`config.mk`:
```
export PLATFORM = ihp-sg13g2
export DESIGN_NAME = sync_dr_tx
export DESIGN_NICKNAME = d
export VERILOG_FILES = /design/src/rtl/sync_dr_tx.sv
export SDC_FILE = /design/constraint.sdc
export NUM_CORES = 1
export LEC_CHECK = 0
export BUFFER_PORTS_ARGS = -buffer_cell sg13g2_buf_2
export CAP_MARGIN = 10
export CORE_AREA = 25 25 88 91
export DETAILED_ROUTE_END_ITERATION = 7
export DIE_AREA = 0 0 113 116
export PLACE_DENSITY = 0.32
export SYNTH_ARGS = -nofsm -noshare
export SYNTH_HDL_FRONTEND = slang
export SYNTH_SLANG_ARGS = --single-unit
```
`constraint.sdc`:
```
create_clock -name clk -period 0.9 [get_ports clk]
set_input_delay 0.18 -clock clk [delete_from_list [all_inputs] [get_ports clk]]
set_output_delay 0.18 -clock clk [all_outputs]
set_load 0.005 [all_outputs]
```
`src/rtl/sync_dr_tx.sv`:
```
// sync_dr_tx: takes words from a clocked valid/ready source and drives them onto a
// dual-rail asynchronous link. It uses either two-phase (TP) or four-phase
// return-to-zero (FP) signalling. The asynchronous ack is synchronised before the
// FSM uses it.
//
// state      | meaning
// ST_IDLE    | no token outstanding; accepts a word when the synchronised ack is at rest
// ST_WAIT_HI | token on the link; FP waits for ack_s=1, TP waits for ack_s!=ph
// ST_WAIT_LO | FP only: spacer on the link, waiting for ack_s=0
module sync_dr_tx #(
  parameter ENC = "TP",
  parameter int WIDTH = 1,
  parameter int SYNC_STAGES = 2
) (
  input  logic                  clk,
  input  logic                  rst,
  input  logic [WIDTH-1:0]      in_data,
  input  logic                  in_valid,
  output logic                  in_ready,
  output logic [WIDTH-1:0][1:0] out,
  input  logic                  ack,
  output logic                  busy,
  output logic                  err
);

  // Any encoding other than "FP" is treated as two-phase.
  localparam logic IS_FP = (ENC == "FP");

  localparam logic [1:0] ST_IDLE    = 2'd0;
  localparam logic [1:0] ST_WAIT_HI = 2'd1;
  localparam logic [1:0] ST_WAIT_LO = 2'd2;

  logic [SYNC_STAGES-1:0]  sync_q;
  logic                    ack_s;
  logic                    ack_s_pre;
  logic [1:0]              state;
  logic                    ph;
  logic                    accept;
  logic                    rest_ok;
  logic                    bad_now;
  logic                    bad_pre;
  logic                    err_set;
  logic [WIDTH-1:0][1:0]   tok;

  // Synchroniser for the asynchronous ack; only the last stage reaches the FSM.
  always_ff @(posedge clk or negedge rst) begin
    if (!rst) begin
      sync_q <= '0;
    end else begin
      sync_q <= {sync_q[SYNC_STAGES-2:0], ack};
    end
  end

  assign ack_s     = sync_q[SYNC_STAGES-1];
  // The value ack_s will take at the next edge. This catches an ack change that
  // lands on the same edge as an accept.
  assign ack_s_pre = sync_q[SYNC_STAGES-2];

  // One-hot rail pattern for the incoming word: the true rail for a 1, the false rail for a 0.
  always_comb begin
    tok = '0;
    for (int i = 0; i < WIDTH; i++) begin
      tok[i][in_data[i]] = 1'b1;
    end
  end

  // Handshake qualifiers and protocol-error detection.
  always_comb begin
    rest_ok  = IS_FP ? ~ack_s : (ack_s == ph);
    in_ready = (state == ST_IDLE) & rest_ok;
    accept   = in_valid & in_ready;
    busy     = (state != ST_IDLE);
    bad_now  = IS_FP ? ack_s : (ack_s != ph);
    bad_pre  = IS_FP ? ack_s_pre : (ack_s_pre != ph);
    err_set  = (state == ST_IDLE) & (bad_now | (accept & bad_pre));
  end

  // Protocol sequencer. The link output is registered and changes only here.
  always_ff @(posedge clk or negedge rst) begin
    if (!rst) begin
      state <= ST_IDLE;
      out   <= '0;
      ph    <= 1'b0;
    end else begin
      case (state)
        ST_IDLE: begin
          if (accept) begin
            out   <= IS_FP ? tok : (out ^ tok);
            state <= ST_WAIT_HI;
          end
        end
        ST_WAIT_HI: begin
          if (IS_FP) begin
            if (ack_s) begin
              out   <= '0;
              state <= ST_WAIT_LO;
            end
          end else if (ack_s != ph) begin
            ph    <= ~ph;
            state <= ST_IDLE;
          end
        end
        ST_WAIT_LO: begin
          if (!ack_s) begin
            state <= ST_IDLE;
          end
        end
        default: state <= ST_IDLE;
      endcase
    end
  end

  // Sticky error flag; only reset clears it.
  always_ff @(posedge clk or negedge rst) begin
    if (!rst) begin
      err <= 1'b0;
    end else if (err_set) begin
      err <= 1'b1;
    end
  end

endmodule

```
After elaboration in Yosys (flattened, before gate mapping)
Index checks and enable logic that the tools add are counted.
{"block": "word_totals", "inputBits": 5, "wordCells": 34, "reg_bits": 8}
{"block": "classes", "n_reduce_logical": 6, "bitwise": 7, "order_cmp": 2, "muxes": 6, "n_eq_ne": 8}
{"cell": "2-bit 2-to-1 mux", "n": 3}
{"cell": "2-bit != test (second input constant)", "n": 3}
{"cell": "2-bit case mux with 3 select lines", "n": 1}
{"cell": "1-bit AND", "n": 4}
{"cell": "2-bit AND reduction", "n": 2}
{"cell": "3-bit AND reduction", "n": 1}
{"cell": "2-bit by 1-bit == test with 1-bit output (second input constant)", "n": 1}
{"cell": "2-bit == test (second input constant)", "n": 1}
{"cell": "2-bit logical NOT", "n": 1}
{"cell": "1-bit by 2-bit < comparator with 1-bit output (second input constant)", "n": 1}
{"cell": "1-bit != test", "n": 2}
{"cell": "2-bit nonzero test", "n": 1}
{"cell": "2-bit bitwise XOR", "n": 1}
{"cell": "1-bit demux with 1-bit select", "n": 1}
{"cell": "1-bit == test", "n": 1}
{"cell": "1-bit >= comparator (second input constant)", "n": 1}
{"cell": "1-bit logical AND", "n": 1}
{"cell": "1-bit 2-to-1 mux", "n": 1}
{"cell": "1-bit inverter", "n": 1}
{"cell": "1-bit bitwise OR", "n": 1}

Depth between registers and ports, before layout
Gate-level depths: netlist of the first run.
{"block": "depth", "ltp_word": 6, "ltp_mapped": 3}

Worst setup path after synthesis of the first run
OpenSTA, ideal clock, no wires.
{"block": "synth_timing", "path_type": "register -> register", "startpoint": "register sync_q[1]", "endpoint": "register out[1] in the netlist's numbering", "period_less_slack_ns": 0.668, "path_buffers": 0, "required_time_ns": 0.775, "path_slack_ns": 0.232, "arrival_ns": 0.543, "path_stages_with_launch": 4, "cell_sequence": "dfrbpq_1 -> xor2_1 -> nor3_2 -> xor2_1"}
{"block": "synth_via", "elab_chain_cells": 4}
{"item": "start: declaration", "line": "33", "rtl": "logic [SYNC_STAGES-1:0] sync_q;"}
{"item": "start signal: assignment", "line": "50", "rtl": "sync_q <= {sync_q[SYNC_STAGES-2:0], ack};"}
{"item": "1-bit == test", "line": "69", "rtl": "rest_ok = IS_FP ? ~ack_s : (ack_s == ph);"}
{"item": "1-bit AND", "line": "70", "rtl": "in_ready = (state == ST_IDLE) & rest_ok;"}
{"item": "1-bit AND", "line": "71", "rtl": "accept = in_valid & in_ready;"}
{"item": "2-bit AND reduction (no line)"}
{"item": "end signal: assignment", "line": "88", "rtl": "out <= IS_FP ? tok : (out ^ tok);"}
{"item": "end: declaration", "line": "20", "rtl": "output logic [WIDTH-1:0][1:0] out,"}
No other way between the ends.
A chain may end at the register's enable or synchronous reset.

Worst setup path after layout of the first run
{"block": "layout_timing", "startpoint": "register sync_q[1]", "endpoint": "output in_ready"}
{"block": "layout_via", "elab_chain_cells": 2}
{"item": "1-bit == test", "line": "69"}
{"item": "1-bit AND", "line": "70"}
{"item": "end: declaration", "line": "19", "rtl": "output logic in_ready,"}
No other way between the ends.

==> results of run 1 <==
==> cell type report <==
type,count,area [sq um],area share (%)
clock inverters,1,5.44,0.824
multi-input cells,15,176,26.6
clock buffers,3,27.2,4.12
flip-flops and latches,7,347,52.5
inverters,3,16.3,2.47
repair buffers,10,88.9,13.5
==> synth_stat cells <==
cell type and instances:
nor2_1 1, nand2_1 2, or2_1 1, a21oi_1 2, and2_1 1, a221oi_1 1, nor3_2 1, dfrbpq_1 7
xor2_1 3, o21ai_1 1, nor4_2 1, nand2b_1 1, inv_1 3
==> through the flow <==
| stage | total power, mW | setup slack (ps) | cells | hold WS, ps |
|---|---|---|---|---|
| finish | 0.955 | 92.5 | 39 | 115 |
| global route | 1.02 | 13.5 | 39 | 94.6 |
| CTS | 0.955 | 54.4 | 39 | 109 |
| detailed placement | 0.806 | 145 | 34 | 213 |
| global placement | 0.811 | 129 | 34 | 218 |
| floorplan | 0.693 | 232 | 25 | 201 |
==> cell families after synthesis <==
logic type | after synthesis | share of synthesized area (%)
flip-flops | 7 | 64.5
AO/OA/AOI/OAI | 4 | 7.85
XOR/XNOR | 3 | 8.19
AND/OR/NAND/NOR | 8 | 16.4
buffers and inverters | 3 | 3.07
==> critical path, stage by stage (launching register included) <==
cell,delay (ps)
dfrbpq_2,210
xor2_1,140
nor2_2,50
buf_2,80
==> state kept, by name (all words and copies together) (netlist names) <==
name and cells:
ph 1, err 1, state 1, out 2, sync_q 2
==> what timing repair did <==
action,CTS,global route
setup buffers,1,0
pin swaps,1,1
endpoints found under the hold margin,0,0
setup endpoints to repair,1,1
gates cloned,0,0
gates resized for setup,0,3
==> routing by layer <==
layer	global-route usage [%]	share of wire, %	vias up
Metal1	-	-	116
Metal2	3.80	67	89
Metal5	0	0	-
Metal3	1.37	33	2
Metal4	0	0.59	0
==> where the power goes <==
part           switching [mW]  internal, mW
combinational          0.0948         0.115
clock                  0.0690        0.0690
sequential             0.0641         0.543
total                   0.228         0.727
==> worst max-delay path by stage <==
stage	to	slack (ps)	cells past startpoint
3_3_place_gp	in_ready	130	3
4_1_cts	in_ready	50	3
2_1_floorplan	out[1]	230	3
3_5_place_dp	in_ready	150	3
5_1_grt	in_ready	10	3
6_report	in_ready	90	3
==> layout by cell type, fill, tap and decap left out <==
cell and instances:
nand2_1 2, a21oi_1 2, dfrbpq_1 5, or2_1 1, and2_1 1, o21ai_1 1
nor2_2 1, buf_2 12, nor4_2 1, a221oi_1 1, nor3_2 1, inv_1 4
dfrbpq_2 2, buf_1 1, nand2b_1 1, xor2_1 3
==> impl_metrics.json, run 1 <==
{
  "cts.hold.buffers_added": 0,
  "pin_count": 10,
  "routedWlPerCell_um": 26.2,
  "cap_violations": 0,
  "cp.arrival_ps": 630,
  "finClkSkew_ps": 0.989,
  "crit-reg2reg-launch": "ph",
  "nWellTaps": 0,
  "cts.htree.levels": 1,
  "initialDrtViolationCount": 9,
  "first_pass_iters": 2,
  "synthDominantCellAreaShare_pct": 64.5,
  "crit_path_start": "sync_q[1]",
  "clk_path_buf_depth": 2,
  "clkLatencyLatePin_ps": 150,
  "final_antenna_net_count": 0,
  "ys_types": 13,
  "period_share_pct": 89.7,
  "fmax_ghz": 1.24,
  "totalWireLength_um": 1020,
  "hp-class": "input pin to flip-flop",
  "die-area_sq_um": 13100,
  "grt_pass1_wl_um": 1560,
  "placed_area_sq_um": 613,
  "area_delta_synth_final_pct": 24.2,
  "syn_area_per_cell_sq_um": 21.3,
  "setup_viol": 0,
  "syn_area_sq_um": 532,
  "relSlewSlack_pct": 92.8,
  "via_per_inst": 5.31,
  "drive_gt1_share_pct": 43.6,
  "numCtsBuffers": 3,
  "root_buffer": "buf_2",
  "period_minus_slack_ps": 808,
  "dr_wl_metal4_um": 6,
  "start_util_pct": 13.3,
  "fin_area_sq_um": 660,
  "yosysTopAreaCell": "dfrbpq_1",
  "grt_max_degree": 9,
  "setup_tns_ps": 0,
  "status": "completed",
  "worst_slew_pin_slew_ps": 180,
  "min_from": "ack",
  "drc_errors": 0,
  "fp.coreArea_sq_um": 4010,
  "drv_fanout": 0,
  "fin_util_pct": 16.5,
  "antenna_found_initial": 0,
  "critPathLaunchType": "flip-flop",
  "fp-row-count": 17,
  "grt_pass1_vias": 218,
  "clkSinkCount": 7,
  "drv_slew": 0,
  "synth-seq-cells": 7,
  "crit_type": "flip-flop to output port",
  "metal2Wirelength_um": 680,
  "syn_nets": 30,
  "required_ps": 720,
  "die_x_um": 113,
  "finalHoldViolCount": 0,
  "rsz0062_at_grt": "false",
  "fill_cells": 304,
  "ys_seq_area_share_pct": 64.5,
  "reg2reg_slack_ps": 100,
  "yosysWarnings": 1,
  "fin_nets": 45,
  "endpoint_kind": "output port",
  "hold_path_end": "sync_q[0]",
  "dr_wl_metal3_um": 336,
  "powerDensity_nw_per_um2": 1450,
  "vdd_ir_drop_max_mv": 3.65,
  "io_buffers": 9,
  "worstPathMaxFanout": 4,
  "die_height_um": 116,
  "gr-total-overflow": 0,
  "path_clk_slew_ps": 50,
  "reg2regPathDepth": 4,
  "reg2reg_to": "out[0]",
  "yosys-top-cells-area": "dfrbpq_1 (65%), xor2_1 (8.2%), nor4_2 (4.1%)",
  "routabilityCongestion": 0.453,
  "insertedDiodeCount": 0,
  "worstHoldPathCells": 1,
  "cts_tree": "built",
  "netlist_instances": 25,
  "leakage_nw": 210,
  "num_vias": 207,
  "grt_util_all_layers_pct": 1.23,
  "dp_hpwl_um": 801
}
(Power assumes the default switching activity.)
==> run 2: changes to the inputs <==
BUFFER_PORTS_ARGS = -buffer_cell sg13g2_buf_4   (was -buffer_cell sg13g2_buf_2)
PLACE_DENSITY = 0.3   (was 0.32)
SETUP_SLACK_MARGIN = 0.4   (was not set)
==> impl_metrics.json, run 2 (same netlist as run 1, synthesis figures left out) <==
{
  "status": "completed",
  "layout_commonest_cell": "buf_4",
  "drive_gt1_share_pct": 53.3,
  "root_buffer": "buf_2",
  "worstHoldPathCells": 1,
  "die_x_um": 113,
  "dr_wl_metal4_um": 0,
  "worst_slew_pin_slew_ps": 132,
  "finClkSkew_ps": 1.35,
  "fill_cells": 295,
  "setup_viol": 0,
  "antenna_found_initial": 0,
  "drc_errors": 0,
  "leakage_nw": 203,
  "pin_count": 10,
  "rsz0062_at_grt": "true",
  "grt_pass1_vias": 245,
  "first_pass_iters": 2,
  "initialDrtViolationCount": 17,
  "io_buffers": 9,
  "grt_max_degree": 8,
  "relSlewSlack_pct": 94.7,
  "cp.arrival_ps": 640,
  "crit_type": "flip-flop to output port",
  "clkLatencyLatePin_ps": 150,
  "dr_wl_metal3_um": 407,
  "setup_tns_ps": 0,
  "metal2Wirelength_um": 710,
  "routedWlPerCell_um": 24.8,
  "hp-class": "input pin to flip-flop",
  "fin_nets": 51,
  "totalWireLength_um": 1120,
  "gr-total-overflow": 0,
  "drv_fanout": 0,
  "die-area_sq_um": 13100,
  "reg_top3": "out: 2 flops, sync_q: 2 flops",
  "endpoint_kind": "output port",
  "final_cell_mix": "buf_4 (6), buf_2 (5), dfrbpq_2 (5), buf_8 (5)",
  "finalHoldViolCount": 0,
  "insertedDiodeCount": 0,
  "via_per_inst": 4.91,
  "numCtsBuffers": 3,
  "grt_util_all_layers_pct": 1.39,
  "start_util_pct": 13.3,
  "final_antenna_net_count": 0,
  "routabilityCongestion": 0.453,
  "drv_slew": 0,
  "cap_violations": 0,
  "area_delta_synth_final_pct": 54.3,
  "period_share_pct": 91.6,
  "fmax_ghz": 1.21,
  "hold_slack_ps": 110,
  "clk_path_buf_depth": 2,
  "powerDensity_nw_per_um2": 1440,
  "worstPathMaxFanout": 2,
  "grt_pass1_wl_um": 1740,
  "required_ps": 720,
  "cts.htree.levels": 1,
  "period_minus_slack_ps": 824,
  "vdd_ir_drop_max_mv": 5.30,
  "fp-row-count": 17,
  "num_vias": 221,
  "die_height_um": 116,
  "clkSinkCount": 7,
  "reg2regPathDepth": 5,
  "path_clk_slew_ps": 50,
  "critPathLaunchType": "flip-flop",
  "fp.coreArea_sq_um": 4010,
  "cts_tree": "built",
  "nWellTaps": 0
}
## run 2: changes by cell type in the layout (fill, tap and decap cells not counted), moves of 2 or more
cell,delta
dfrbpq_1,-3
buf_2,-7
buf_8,+5
buf_4,+6
dfrbpq_2,+3
buf_1,+2
## run 2: through the flow
stage / std cells / area [sq um] / power [mW] / utilization, % / setup slack [ps]
floorplan: 25 / 533 / 0.694 / - / 236
CTS: 44 / 793 / 1.18 / 19.8 / 76.2
detailed placement: 34 / 664 / 0.859 / 16.6 / 134
finish: 45 / 820 / 1.18 / 20.5 / 75.9
global placement: 34 / 664 / 0.854 / 16.6 / 141
global route: 45 / 820 / 1.25 / 20.5 / 9.18
## run 2: timing repair
action | 4_1_cts | 5_1_grt
pin swaps | 2 | 2
setup buffers | 6 | 1
hold buffers | 0 | 0
resized for setup | 10 | 4
setup endpoints to repair | 10 | 10
## run 2: routing by layer
metal | GRT usage [%] | share of wire [%] | up-vias
Metal4 | 0 | 0 | 0
Metal1 | - | - | 129
Metal2 | 3.76 | 64 | 92
Metal5 | 0 | 0 | -
Metal3 | 1.96 | 36 | 0
## run 2: worst paths after layout
check | startpoint | end | slack [ps]
max | sync_q[1] | in_ready | 80
min | ack | sync_q[0] | 110
max reg2reg | sync_q[1] | err | 120
min reg2reg | sync_q[0] | sync_q[1] | 220
max in group asynchronous | rst | out[1] | 640
min in group asynchronous | rst | sync_q[0] | 240
## run 2: power breakdown
group          total [mW]  internal [mW]  switching [mW]
sequential          0.601          0.555          0.0463
combinational       0.429          0.286           0.143
clock               0.147         0.0693          0.0773
## run 2: area by class of cell
class	count	area, sq um	area share [%]
clock buffer	3	27.2	3.32
clock inverter	1	5.44	0.664
inverter	3	18.1	2.21
multi-input combinational	15	172	21.0
sequential	7	352	42.9
timing repair buffer	16	245	29.9
## run 2: worst max-delay path: stages (launching register included)
cell and delay (ps):
dfrbpq_2 200, xor2_1 110, nor2_1 80, buf_4 110
